==> src/rtl/tdr_ctrl_pkg.sv <==
// Shared types for the TDR scan-chain controller: FSM states, request flags
// and the default chain length.
package tdr_ctrl_pkg;

    localparam int unsigned DEFAULT_CHAIN_LEN = 128;

    typedef enum logic [2:0] {
        ST_IDLE,
        ST_CAPTURE,
        ST_SHIFT,
        ST_UPDATE,
        ST_DONE
    } state_t;

    typedef struct packed {
        logic do_capture;
        logic do_update;
    } req_flags_t;

endpackage

==> src/rtl/tdr_scan_controller_if.sv <==
// Parallel request/response bundle between the config master and the
// scan controller.
interface tdr_scan_controller_if
    import tdr_ctrl_pkg::*;
#(
    parameter int unsigned CHAIN_LEN = DEFAULT_CHAIN_LEN
);
    logic                 start;
    logic                 do_capture;
    logic                 do_update;
    logic [CHAIN_LEN-1:0] wdata;
    logic                 busy;
    logic                 done;
    logic [CHAIN_LEN-1:0] rdata;

    modport master (
        output start, do_capture, do_update, wdata,
        input  busy, done, rdata
    );

    modport slave (
        input  start, do_capture, do_update, wdata,
        output busy, done, rdata
    );
endinterface

==> src/rtl/tdr_shift_counter.sv <==
// Shift counter: counts enabled cycles, clears on request, flags the
// terminal count TERM.
module tdr_shift_counter #(
    parameter int unsigned CNT_W = 7,
    parameter int unsigned TERM  = 127
) (
    input  logic clk_i,
    input  logic rst_i,
    input  logic clr_i,
    input  logic en_i,
    output logic tc_o
);
    logic [CNT_W-1:0] cnt_q, cnt_d;

    always_comb begin
        cnt_d = cnt_q;
        if (clr_i) begin
            cnt_d = '0;
        end else if (en_i) begin
            cnt_d = cnt_q + 1'b1;
        end
    end

    always_ff @(posedge clk_i or posedge rst_i) begin
        if (rst_i) begin
            cnt_q <= '0;
        end else begin
            cnt_q <= cnt_d;
        end
    end

    assign tc_o = (cnt_q == CNT_W'(TERM));
endmodule

==> src/rtl/tdr_scan_controller.sv <==
// Sequencer turning one parallel request into capture / CHAIN_LEN shifts /
// update on the TDR chain; every output is registered.
module tdr_scan_controller
    import tdr_ctrl_pkg::*;
#(
    parameter int unsigned CHAIN_LEN = DEFAULT_CHAIN_LEN,
    parameter int unsigned CNT_W     = $clog2(CHAIN_LEN)
) (
    input  logic                  tck,
    input  logic                  reset,
    tdr_scan_controller_if.slave  req,
    input  logic                  tdo,
    output logic                  tdi,
    output logic                  shift_en,
    output logic                  capture_en,
    output logic                  update_en
);
    state_t               state_q, state_d;
    req_flags_t           flags_q, flags_d;
    logic [CHAIN_LEN-1:0] tx_q, tx_d;
    logic [CHAIN_LEN-1:0] rx_q, rx_d;
    logic [CHAIN_LEN-1:0] rdata_q, rdata_d;
    logic                 tdi_q, tdi_d;
    logic                 shift_en_q, shift_en_d;
    logic                 capture_en_q, capture_en_d;
    logic                 update_en_q, update_en_d;
    logic                 busy_q, busy_d;
    logic                 done_q, done_d;
    logic                 cnt_en, cnt_tc;

    assign cnt_en = (state_q == ST_SHIFT);

    tdr_shift_counter #(
        .CNT_W (CNT_W),
        .TERM  (CHAIN_LEN - 1)
    ) u_cnt (
        .clk_i (tck),
        .rst_i (reset),
        .clr_i (cnt_en && cnt_tc),
        .en_i  (cnt_en),
        .tc_o  (cnt_tc)
    );

    always_comb begin
        state_d = state_q;
        flags_d = flags_q;
        tx_d    = tx_q;
        rx_d    = rx_q;
        rdata_d = rdata_q;

        unique case (state_q)
            ST_IDLE: begin
                if (req.start) begin
                    flags_d.do_capture = req.do_capture;
                    flags_d.do_update  = req.do_update;
                    tx_d               = req.wdata;
                    state_d            = req.do_capture ? ST_CAPTURE : ST_SHIFT;
                end
            end
            ST_CAPTURE: state_d = flags_q.do_capture ? ST_SHIFT : ST_IDLE;
            ST_SHIFT: begin
                tx_d = {tx_q[CHAIN_LEN-2:0], 1'b0};
                if (cnt_tc) begin
                    state_d = flags_q.do_update ? ST_UPDATE : ST_DONE;
                end
            end
            ST_UPDATE: state_d = ST_DONE;
            ST_DONE:   state_d = ST_IDLE;
            default:   state_d = ST_IDLE;
        endcase

        if (shift_en_q) begin
            rx_d = {rx_q[CHAIN_LEN-2:0], tdo};
        end
        // Outputs are decoded from the next state so the registered copies
        // line up with the state they belong to; tdi leads with tx MSB.
        if (state_d == ST_DONE) begin
            rdata_d = rx_d;
        end
        tdi_d        = (state_d == ST_SHIFT) && tx_d[CHAIN_LEN-1];
        shift_en_d   = (state_d == ST_SHIFT);
        capture_en_d = (state_d == ST_CAPTURE);
        update_en_d  = (state_d == ST_UPDATE);
        busy_d       = (state_d != ST_IDLE);
        done_d       = (state_d == ST_DONE);
    end

    always_ff @(posedge tck or posedge reset) begin
        if (reset) begin
            state_q      <= ST_IDLE;
            flags_q      <= '0;
            tx_q         <= '0;
            rx_q         <= '0;
            rdata_q      <= '0;
            tdi_q        <= 1'b0;
            shift_en_q   <= 1'b0;
            capture_en_q <= 1'b0;
            update_en_q  <= 1'b0;
            busy_q       <= 1'b0;
            done_q       <= 1'b0;
        end else begin
            state_q      <= state_d;
            flags_q      <= flags_d;
            tx_q         <= tx_d;
            rx_q         <= rx_d;
            rdata_q      <= rdata_d;
            tdi_q        <= tdi_d;
            shift_en_q   <= shift_en_d;
            capture_en_q <= capture_en_d;
            update_en_q  <= update_en_d;
            busy_q       <= busy_d;
            done_q       <= done_d;
        end
    end

    assign tdi        = tdi_q;
    assign shift_en   = shift_en_q;
    assign capture_en = capture_en_q;
    assign update_en  = update_en_q;
    assign req.busy   = busy_q;
    assign req.done   = done_q;
    assign req.rdata  = rdata_q;
endmodule

==> src/flat_wrapper.sv <==
// flat-port wrapper written by rule: the top's interface ports become plain ports
module tdr_scan_controller_flat import tdr_ctrl_pkg::*;
#(
    parameter int unsigned CHAIN_LEN = DEFAULT_CHAIN_LEN,
    parameter int unsigned CNT_W     = $clog2(CHAIN_LEN)
)
  (tck, reset, tdo, tdi, shift_en, capture_en, update_en, req_start, req_do_capture, req_do_update, req_wdata, req_busy, req_done, req_rdata);
  tdr_scan_controller_if #(.CHAIN_LEN(CHAIN_LEN)) req_i ();
  input  logic tck;
  input  logic reset;
  input  logic tdo;
  output logic tdi;
  output logic shift_en;
  output logic capture_en;
  output logic update_en;
  input wire logic [$bits(req_i.start)-1:0] req_start;
  input wire logic [$bits(req_i.do_capture)-1:0] req_do_capture;
  input wire logic [$bits(req_i.do_update)-1:0] req_do_update;
  input wire logic [$bits(req_i.wdata)-1:0] req_wdata;
  output wire logic [$bits(req_i.busy)-1:0] req_busy;
  output wire logic [$bits(req_i.done)-1:0] req_done;
  output wire logic [$bits(req_i.rdata)-1:0] req_rdata;
  assign req_i.start = req_start;
  assign req_i.do_capture = req_do_capture;
  assign req_i.do_update = req_do_update;
  assign req_i.wdata = req_wdata;
  assign req_busy = req_i.busy;
  assign req_done = req_i.done;
  assign req_rdata = req_i.rdata;
  tdr_scan_controller #(.CHAIN_LEN(CHAIN_LEN), .CNT_W(CNT_W)) u_core (.tck(tck), .reset(reset), .req(req_i), .tdo(tdo), .tdi(tdi), .shift_en(shift_en), .capture_en(capture_en), .update_en(update_en));
endmodule
==> config.mk <==
export PLATFORM = ihp-sg13g2
export DESIGN_NAME = tdr_scan_controller_flat
export DESIGN_NICKNAME = d
export VERILOG_FILES = /design/src/rtl/tdr_ctrl_pkg.sv /design/src/rtl/tdr_scan_controller_if.sv /design/src/rtl/tdr_shift_counter.sv /design/src/rtl/tdr_scan_controller.sv /design/src/flat_wrapper.sv
export SDC_FILE = /design/constraint.sdc
export NUM_CORES = 1
export LEC_CHECK = 0
export BUFFER_PORTS_ARGS = -buffer_cell sg13g2_buf_1
export CORE_MARGIN = 18
export CORE_UTILIZATION = 60
export DETAILED_ROUTE_END_ITERATION = 12
export PLACE_DENSITY = 0.87
export SLEW_MARGIN = 40
export SYNTH_ARGS = -nofsm -noshare
export SYNTH_HDL_FRONTEND = slang
export SYNTH_SLANG_ARGS = --single-unit
==> constraint.sdc <==
create_clock -name tck -period 23.3 [get_ports tck]
set_input_delay 2.33 -clock tck [delete_from_list [all_inputs] [get_ports tck]]
set_output_delay 2.33 -clock tck [all_outputs]
set_load 0.03 [all_outputs]
==> impl_metrics.py, run 1 <==
metrics = {
    "clock_network": {
        "cts_hold_buf": 0,
        "cts_buffer_depth": 3,
        "numClockSinks": 401,
        "root_buffer": "buf_8",
        "clk_latency_ns": 0.33,
        "cts.clk_slew.worst_paths_ns": 0.03,
        "ctsResizeCount": 0,
        "cts_setup_buffers": 0,
        "numCtsBuffers": 60,
        "cts_htree_levels": 3,
        "cts_tree": "built",
    },
    "worst_setup_path": {
        "worst-setup-path-type": "input port to flop",
        "cp_data_required_time_ns": 23.49,
        "max_stage_delay_ns": 0.40,
        "crit_chain": "buf_1 > inv_1 > nor4_1 > buf_1 > buf_1 > buf_1 > buf_1 > buf_1 > a22oi_1 > o21ai_1",
        "crit_fanout": 8,
        "critPathLaunchType": "input port",
        "crit_arrival_ns": 4.08,
        "crit_path_top_delay_cell": "nor4_1",
        "crit_path_end_kind": "flop",
        "cp_common_cell": "buf_1",
    },
    "route": {
        "routed_via_density": 6.63,
        "wl_per_cell_um": 32.0,
        "drtIter0Drc": 702,
        "drc": 0,
        "vias": 10500,
        "wirelength_um": 50600,
        "drt_pass1_iterations": 5,
        "ant_nets": 0,
    },
    "layout": {
        "final_area_mm2": 0.0339,
        "areaGrowthSynthToFinish_pct": 16.8,
        "drive_above_1_share": 0.0423,
        "n_antenna_cell": 0,
        "post-route-util": 0.718,
        "final_net_count": 1713,
    },
    "timing": {
        "timing.fmax_ghz": 0.257,
        "hold_viol": 0,
        "holdWs_ns": 0.282,
        "finalSetupTns_ns": 0,
        "timing.final.crit_share": 0.167,
        "report.final.slew_viol_count": 0,
        "period_needed_ns": 3.89,
        "tightest_slew_ns": 0.739,
        "worst_slack_ns": 19.41,
        "slew_headroom": 0.705,
        "rsz0062_at_grt": "false",
        "setup_violations": 0,
        "drv_fanout": 0,
        "finalClockSkew_ns": 0.0109,
    },
    "global_route": {
        "grt_overflow": 0,
        "grt_use_metal4": 0.00416,
        "grt_use_metal3": 0.142,
        "grt_pass1_wl_um": 78200,
        "top_usage_layer": "Metal2",
        "first_global_vias": 11000,
        "grt.metal2_usage": 0.268,
        "grt_max_degree": 9,
        "track_usage": 0.100,
        "antenna_found_initial": 0,
    },
    "run_status": {
        "status": "finished, final reports clean",
    },
    "placement": {
        "dpl_cell_area_mm2": 0.0311,
        "preCtsSetupSlack_ns": 19.12,
        "gp_congestion": 0.532,
        "post-dp-hpwl_um": 38300,
        "portBuffers": 267,
    },
    "floorplanning": {
        "die_w_um": 256,
        "rows": 57,
        "initial_core_util": 0.614,
        "taps": 0,
        "dieHeight_um": 256,
        "io_pins": 268,
        "die_area_mm2": 0.0655,
        "coreArea_mm2": 0.0473,
    },
    "logic_synthesis": {
        "syn_avg_cell_area_um2": 25.1,
        "ys_seq_area_frac": 0.677,
        "synth-seq-cells": 401,
        "ys_types": 23,
        "ys_top_cells_by_area": "dfrbpq_1 68%, mux2_1 16%, a22oi_1 4.9%",
        "synth_top_area_share": 0.677,
        "yosys_warnings": 1,
        "yosysTopAreaCell": "dfrbpq_1",
        "synth_cells": 1159,
        "synth_area_mm2": 0.0290,
        "synth_fp_nets": 1293,
    },
    "run": {
        "maxCapViolCount": 0,
    },
    "power": {
        "vdd_ir_drop_max_mv": 1.05,
        "powerDensity_mw_per_mm2": 63.6,
        "power_leakage_uw": 1.12,
    },
    "min_path": {
        "hold_path.class": "flop to flop",
    },
}
## power by group
group / internal, µW / switching (µW)
Combinational: 160 / 208
Sequential: 1160 / 58.0
Clock: 381 / 192
Total: 1700 / 459
## per-layer routing
| layer | vias to the layer above | wire (µm) |
|---|---|---|
| Metal5 | - | 11 |
| Metal4 | 3 | 2070 |
| Metal3 | 296 | 20500 |
| Metal2 | 4971 | 28000 |
| Metal1 | 5227 | - |
## placed cells by master (no fill, tap or decap), drive strengths merged
| cell | instances |
|---|---|
| buf | 500 |
| dfrbpq | 401 |
| mux2 | 257 |
| inv | 133 |
| o21ai | 130 |
| a22oi | 130 |
| xnor2 | 6 |
| nand2 | 6 |
| nand3 | 4 |
| nand2b | 4 |
| nor2 | 4 |
| nand4 | 2 |
| nor3 | 2 |
| nor2b | 1 |
| xor2 | 1 |
| or3 | 1 |
| and3 | 1 |
| nor4 | 1 |
## cell usage after synthesis
library cell	n
dfrbpq_1	401
mux2_1	257
inv_1	132
a22oi_1	130
o21ai_1	130
buf_1	40
buf_2	21
buf_16	12
nand2_1	6
xnor2_1	6
nand2b_1	4
nand3_1	4
nor2_1	4
buf_4	2
nand4_1	2
and3_1	1
buf_8	1
nor2b_1	1
nor3_1	1
nor3_2	1
nor4_1	1
or3_1	1
xor2_1	1
## logic make-up after synthesis
kind of cell | Yosys count | synth area share
AO/OA/AOI/OAI | 260 | 0.0892
XOR/XNOR | 7 | 0.00350
buffers and inverters | 208 | 0.0619
flip-flops | 401 | 0.677
multiplexers | 257 | 0.161
AND/OR/NAND/NOR | 26 | 0.00819
## registers in the layout, indices dropped and copies added (netlist names)
| signal | cells |
|---|---|
| u_core.capture_en | 1 |
| u_core.flags_q | 2 |
| u_core.req.busy | 1 |
| u_core.req.done | 1 |
| u_core.req.rdata | 128 |
| u_core.rx_q | 128 |
| u_core.shift_en | 1 |
| u_core.state_q | 2 |
| u_core.tdi | 1 |
| u_core.tx_q | 128 |
| u_core.u_cnt.cnt_q | 7 |
| u_core.update_en | 1 |
## final cells by class
type	count	area (µm²)
multi-input combinational	550	7600
sequential	401	19600
inverter	132	719
clock buffer	66	2800
timing repair buffer	434	3150
clock inverter	1	5.44
fill	1796	13400
## through the flow
stage | cells | power (µW)
2_1_floorplan | 1159 | 1510
3_3_place_gp | 1517 | 1560
3_5_place_dp | 1517 | 1580
4_1_cts | 1584 | 2160
5_1_grt | 1584 | 2230
6_report | 1584 | 2160
## critical path, delay by kind of cell
family	cells	cell delay [ns]
buffers and inverters	7	1.17
AND/OR/NAND/NOR	1	0.40
AO/OA/AOI/OAI	2	0.18
## worst paths after layout
kind                                            start               endpoint  slack (ns)  cells after the start
worst max-delay path                        req_start        u_core.tx_q[95]       19.41                     10
worst min register to register  u_core.u_cnt.cnt_q[3]  u_core.u_cnt.cnt_q[3]        0.28                      1
min in group asynchronous                       reset       u_core.tx_q[118]        2.45                      3
worst max register to register  u_core.u_cnt.cnt_q[0]   u_core.req.rdata[14]       20.95                      8
worst min-delay path            u_core.u_cnt.cnt_q[3]  u_core.u_cnt.cnt_q[3]        0.28                      1
max in group asynchronous                       reset       u_core.rx_q[114]       19.47                      9
Note: power is estimated with default switching activity, not from simulation.
==> run 2, diff against run 1 <==
- ABC_AREA: not set -> 1
- CORE_UTILIZATION: 60 -> 51
- PLACE_DENSITY: 0.87 -> 0.78
- clock period: 23.3 -> 3.4 ns (I/O delays scaled with it)
==> impl_metrics.py, run 2 <==
metrics = {
    "global_route": {
        "antenna_found_initial": 0,
        "first_global_vias": 13300,
        "track_usage": 0.0891,
        "top_usage_layer": "Metal2",
        "grt_use_metal4": 0.000750,
        "grt_overflow": 0,
        "grt_use_metal3": 0.148,
        "grt_max_degree": 9,
        "grt_pass1_wl_um": 87500,
        "grt.metal2_usage": 0.215,
    },
    "floorplanning": {
        "io_pins": 268,
        "die_area_mm2": 0.0805,
        "rows": 65,
        "die_w_um": 284,
        "initial_core_util": 0.515,
        "coreArea_mm2": 0.0607,
        "dieHeight_um": 284,
        "taps": 0,
    },
    "run": {
        "maxCapViolCount": 0,
    },
    "clock_network": {
        "numClockSinks": 401,
        "numCtsBuffers": 60,
        "clk_latency_ns": 0.33,
        "cts_buffer_depth": 3,
        "cts_hold_buf": 0,
        "cts_htree_levels": 3,
        "cts_tree": "built",
        "ctsResizeCount": 0,
        "root_buffer": "buf_8",
        "cts_setup_buffers": 0,
        "cts.clk_slew.worst_paths_ns": 0.03,
    },
    "timing": {
        "tightest_slew_ns": 0.327,
        "report.final.slew_viol_count": 0,
        "hold_viol": 0,
        "timing.final.crit_share": 0.521,
        "finalClockSkew_ns": 0.00848,
        "slew_headroom": 0.870,
        "timing.fmax_ghz": 0.565,
        "drv_fanout": 0,
        "period_needed_ns": 1.77,
        "rsz0062_at_grt": "false",
        "setup_violations": 0,
        "finalSetupTns_ns": 0,
    },
    "route": {
        "drtIter0Drc": 599,
        "vias": 12300,
        "metal4WireLength_um": 846,
        "routed_via_density": 5.87,
        "drt-metal2-wl_um": 29200,
        "drt_pass1_iterations": 4,
        "wirelength_um": 55700,
        "ant_nets": 0,
        "wl_per_cell_um": 26.5,
        "drc": 0,
        "wl_metal3_um": 25600,
    },
    "placement": {
        "portBuffers": 267,
        "post-dp-hpwl_um": 42800,
        "gp_congestion": 0.571,
    },
    "layout": {
        "areaGrowthSynthToFinish_pct": 15.6,
        "drive_above_1_share": 0.0847,
        "final_net_count": 2231,
        "n_antenna_cell": 0,
        "layout_common_cells": "568 x nand2_1, 480 x buf_1, 401 x dfrbpq_1",
        "layout_commonest_cell": "nand2_1",
    },
    "power": {
        "power_leakage_uw": 1.78,
        "total_power_uw": 10300,
        "powerDensity_mw_per_mm2": 286,
        "vdd_ir_drop_max_mv": 7.71,
    },
    "min_path": {
        "min_to": "u_core.tx_q[78]",
        "hold_path.class": "input port to flop",
        "min-delay-start": "req_wdata[78]",
        "hold_depth": 3,
    },
    "logic_synthesis": {
        "ys.flop_type": "dfrbpq_1",
        "ys_top_cells_by_area": "dfrbpq_1 63%, nand2_1 13%, nand3_1 7.6%",
        "synth_fp_nets": 1794,
        "synth-simple-area-share": 0.254,
        "synth_most_common_cell": "nand2_1",
        "syn_avg_cell_area_um2": 18.8,
        "muxShareOfSynthArea": 0.0464,
        "synth-seq-cells": 401,
        "synth_top_area_share": 0.628,
        "synth_compound_area_frac": 0.0158,
        "synth_cells": 1660,
        "synth_area_mm2": 0.0313,
        "synth_comb_area_leader": "simple AND/OR/NAND/NOR gates",
        "synth_xor_area_frac": 0.00232,
        "ys_seq_area_frac": 0.628,
        "synthTopCellsByCount": "568 x nand2_1, 401 x dfrbpq_1, 261 x nand3_1, 103 x nand2_2, 80 x mux2_1",
        "ys_types": 24,
        "yosysTopAreaCell": "dfrbpq_1",
        "yosys_warnings": 1,
    },
    "worst_setup_path": {
        "r2r_cells": 9,
        "max_stage_delay_ns": 0.24,
        "crit_path_top_delay_cell": "nand3_1",
        "r2r_setup_slack_ns": 1.63,
        "crit_start": "u_core.req.done",
        "cp_num_buf_inv": 5,
        "crit_family": "buffers and inverters",
        "worst-setup-path-type": "flop to flop",
        "crit_fanout": 8,
        "crit_path_end_kind": "flop",
        "r2r_end": "u_core.tx_q[26]",
        "r2r-start": "u_core.req.done",
        "crit_arrival_ns": 1.98,
        "cp_data_required_time_ns": 3.61,
        "cp_common_cell": "buf_1",
        "critPathLaunchType": "flop",
        "crit_chain": "nor2_2 > nand3_1 > inv_1 > buf_1 > buf_1 > buf_1 > buf_1 > nand2_1 > nand3_1",
    },
    "run_status": {
        "status": "finished, final reports clean",
    },
}
run 2: changes by cell type after synthesis, sizes merged, moves of 2 or more:
cell / delta
a21oi: +27
a22oi: -130
buf: +31
inv: -93
mux2: -177
nand2: +665
nand2b: -3
nand3: +257
nand4: -2
nor2: +28
nor2b: +5
o21ai: -104
run 2: cells by family after synthesis:
group / count (synthesis)
XOR/XNOR: 5
AO/OA/AOI/OAI: 54
buffers and inverters: 146
multiplexers: 80
flip-flops: 401
AND/OR/NAND/NOR: 974
run 2: tightest hold or removal path, delay by kind of cell:
kind | cells | cell delay (ns)
buffers and inverters | 1 | 0.05
AND/OR/NAND/NOR | 2 | 0.09
run 2: worst max-delay path by stage:
stage	endpoint	slack, ns	cells after the start
after floorplan	u_core.capture_en	1.12	1
after CTS	u_core.req.rdata[46]	1.61	9
after detailed placement	u_core.tx_q[26]	1.53	9
after global placement	u_core.tx_q[26]	1.59	9
after global routing	u_core.req.rdata[46]	1.44	9
final	u_core.tx_q[26]	1.63	9
run 2: area by class of cell:
cell class | count | area (µm²)
multi-input cells | 1113 | 9980
clock buffers | 66 | 2800
repair buffers | 482 | 3500
inverters | 39 | 220
flip-flops and latches | 401 | 19600
clock inverters | 1 | 5.44
fillers | 2984 | 24600
run 2: power by group:
part           switching [µW]  internal [µW]
clock network            1330           2610
logic                    96.5           43.7
registers                6.66           6240
total                    1440           8900
run 2: metrics by stage:
step / hold WS [ns] / setup slack [ns] / instances / instance area [µm²] / utilization
3_5_place_dp: 0.274 / 1.53 / 2035 / 33300 / 0.549
5_1_grt: 0.152 / 1.44 / 2102 / 36100 / 0.595
6_report: 0.193 / 1.63 / 2102 / 36100 / 0.595
4_1_cts: 0.155 / 1.61 / 2102 / 36100 / 0.595
3_3_place_gp: 0.274 / 1.59 / 2035 / 33300 / 0.549
2_1_floorplan: 0.260 / 1.12 / 1660 / 31300 / -
run 2: layer usage:
metal	share of wire	vias up
Metal1	-	6575
Metal2	0.52	5645
Metal3	0.46	127
Metal4	0.015	0
Metal5	0	-
==> run 3, diff against run 2 <==
- ABC_AREA: 1 -> 0
- CORE_UTILIZATION: 51 -> 50
- PLACE_DENSITY: 0.78 -> 0.77
- clock period: 3.4 -> 1.45 ns (I/O delays scaled with it)
==> impl_metrics.py, run 3 (synthesis gave the netlist of run 1 again) <==
metrics = {
    "layout": {
        "final_net_count": 1781,
        "drive_above_1_share": 0.0793,
        "post-route-util": 0.612,
        "layout_commonest_cell": "buf_1",
        "final_area_mm2": 0.0350,
        "layout_common_cells": "414 x buf_1, 401 x dfrbpq_1, 257 x mux2_1",
        "areaGrowthSynthToFinish_pct": 20.7,
        "n_antenna_cell": 0,
    },
    "timing": {
        "finalSetupTns_ns": 0,
        "period_needed_ns": 1.33,
        "drv_fanout": 0,
        "timing.fmax_ghz": 0.750,
        "report.final.slew_viol_count": 0,
        "hold_viol": 0,
        "rsz0062_at_grt": "false",
        "finalClockSkew_ns": 0.0162,
        "tightest_slew_ns": 0.439,
        "setup_violations": 0,
        "timing.final.crit_share": 0.919,
        "slew_headroom": 0.825,
    },
    "power": {
        "p_sw_uw": 7420,
        "internal_power_uw": 27800,
        "netSwitchingFraction": 0.211,
        "powerDensity_mw_per_mm2": 1010,
        "seqPwrFrac": 0.554,
        "power_leakage_uw": 1.68,
        "vdd_ir_drop_max_mv": 32.7,
        "combPwrFrac": 0.183,
        "clkPwrFrac": 0.263,
    },
    "worst_setup_path": {
        "critPathLaunchType": "flop",
        "cp_num_buf_inv": 3,
        "crit_path_end_kind": "flop",
        "max_stage_delay_ns": 0.22,
        "crit_family": "buffers and inverters",
        "r2r_setup_slack_ns": 0.12,
        "crit_path_top_delay_cell": "dfrbpq_1",
        "r2r-start": "u_core.u_cnt.cnt_q[0]",
        "worst-setup-path-type": "flop to flop",
        "cp_data_required_time_ns": 1.67,
        "crit_chain": "nand4_1 > nor3_2 > o21ai_1 > buf_4 > buf_2 > buf_1 > mux2_1",
        "crit_arrival_ns": 1.55,
        "r2r_end": "u_core.req.rdata[68]",
        "crit_fanout": 8,
        "r2r_cells": 7,
    },
    "global_route": {
        "first_global_vias": 11200,
        "grt_pass1_wl_um": 79500,
        "antenna_found_initial": 0,
        "track_usage": 0.0865,
        "grt_max_degree": 9,
        "grt_overflow": 0,
    },
    "floorplanning": {
        "die_area_mm2": 0.0767,
        "io_pins": 268,
        "coreArea_mm2": 0.0573,
        "die_w_um": 277,
        "initial_core_util": 0.507,
        "rows": 63,
        "dieHeight_um": 277,
        "taps": 0,
    },
    "clock_network": {
        "numClockSinks": 401,
        "cts.clk_slew.worst_paths_ns": 0.03,
        "cts_tree": "built",
        "cts_setup_buffers": 0,
        "cts_buffer_depth": 3,
        "root_buffer": "buf_8",
        "clk_latency_ns": 0.34,
        "cts_htree_levels": 3,
        "numCtsBuffers": 60,
    },
    "route": {
        "drtIter0Drc": 563,
        "drt_pass1_iterations": 5,
        "drc": 0,
        "wl_per_cell_um": 31.1,
        "ant_nets": 0,
        "vias": 10400,
        "wirelength_um": 51400,
        "routed_via_density": 6.33,
    },
    "placement": {
        "gp_congestion": 0.499,
        "dpl_cell_area_mm2": 0.0318,
        "post-dp-hpwl_um": 39300,
        "portBuffers": 267,
    },
    "min_path": {
        "hold_path.class": "input port to flop",
        "hold_depth": 3,
        "min_to": "u_core.tx_q[103]",
        "min-delay-start": "req_wdata[103]",
    },
    "run": {
        "maxCapViolCount": 0,
    },
    "run_status": {
        "status": "finished, final reports clean",
    },
}
[run 3: worst max path at each step]
stage | from | cells past startpoint | to | slack (ns)
floorplan | reset | 1 | u_core.capture_en | 0.22
global placement | u_core.u_cnt.cnt_q[1] | 7 | u_core.req.rdata[0] | 0.13
detailed placement | u_core.u_cnt.cnt_q[0] | 7 | u_core.req.rdata[13] | 0.09
CTS | u_core.u_cnt.cnt_q[0] | 7 | u_core.req.rdata[13] | 0.08
global route | u_core.u_cnt.cnt_q[0] | 7 | u_core.req.rdata[3] | 0.005
finish | u_core.u_cnt.cnt_q[0] | 7 | u_core.req.rdata[68] | 0.12
[run 3: repair_timing]
| action | 4_1_cts | 5_1_grt |
|---|---|---|
| resized for setup | 0 | 1 |
| hold endpoints to repair | 15 | 10 |
| hold buffers | 15 | 10 |
| setup endpoints to repair | 0 | 7 |
[run 3: per-layer routing]
metal   GRT usage  vias up  routed length (µm)
Metal2      0.226     4830               28500
Metal3      0.130      233               21400
Metal1          -     5386                   -
Metal4   0.000621        0                1490
Metal5          0        -                   0
[run 3: layout make-up]
type	instances	area, µm²
inverters	132	731
fillers	2620	22200
flip-flops and latches	401	19600
clock inverters	1	5.44
repair buffers	502	4270
multi-input cells	550	7600
clock buffers	66	2800
[run 3: worst min-delay path: stages]
cell and delay (ns):
buf_1 0.05, a22oi_1 0.07, o21ai_1 0.04
[run 3: power by group through the flow]
stage / clock network, µW / registers (µW) / logic [µW]
after global placement: 0 / 19600 / 6210
after floorplan: 0 / 19700 / 4290
after global routing: 9730 / 19700 / 7080
final: 9260 / 19500 / 6460
after CTS: 9330 / 19500 / 6470
after detailed placement: 0 / 19700 / 6400
[run 3: stage by stage]
stage          power [µW]  instances  hold slack [ns]  setup slack (ns)
2_1_floorplan       24000       1159            0.251             0.217
3_3_place_gp        25800       1560            0.276             0.128
3_5_place_dp        26100       1560            0.280            0.0900
4_1_cts             35300       1642         0.000540            0.0806
5_1_grt             36500       1652         0.000922           0.00533
6_report            35200       1652           0.0232             0.117
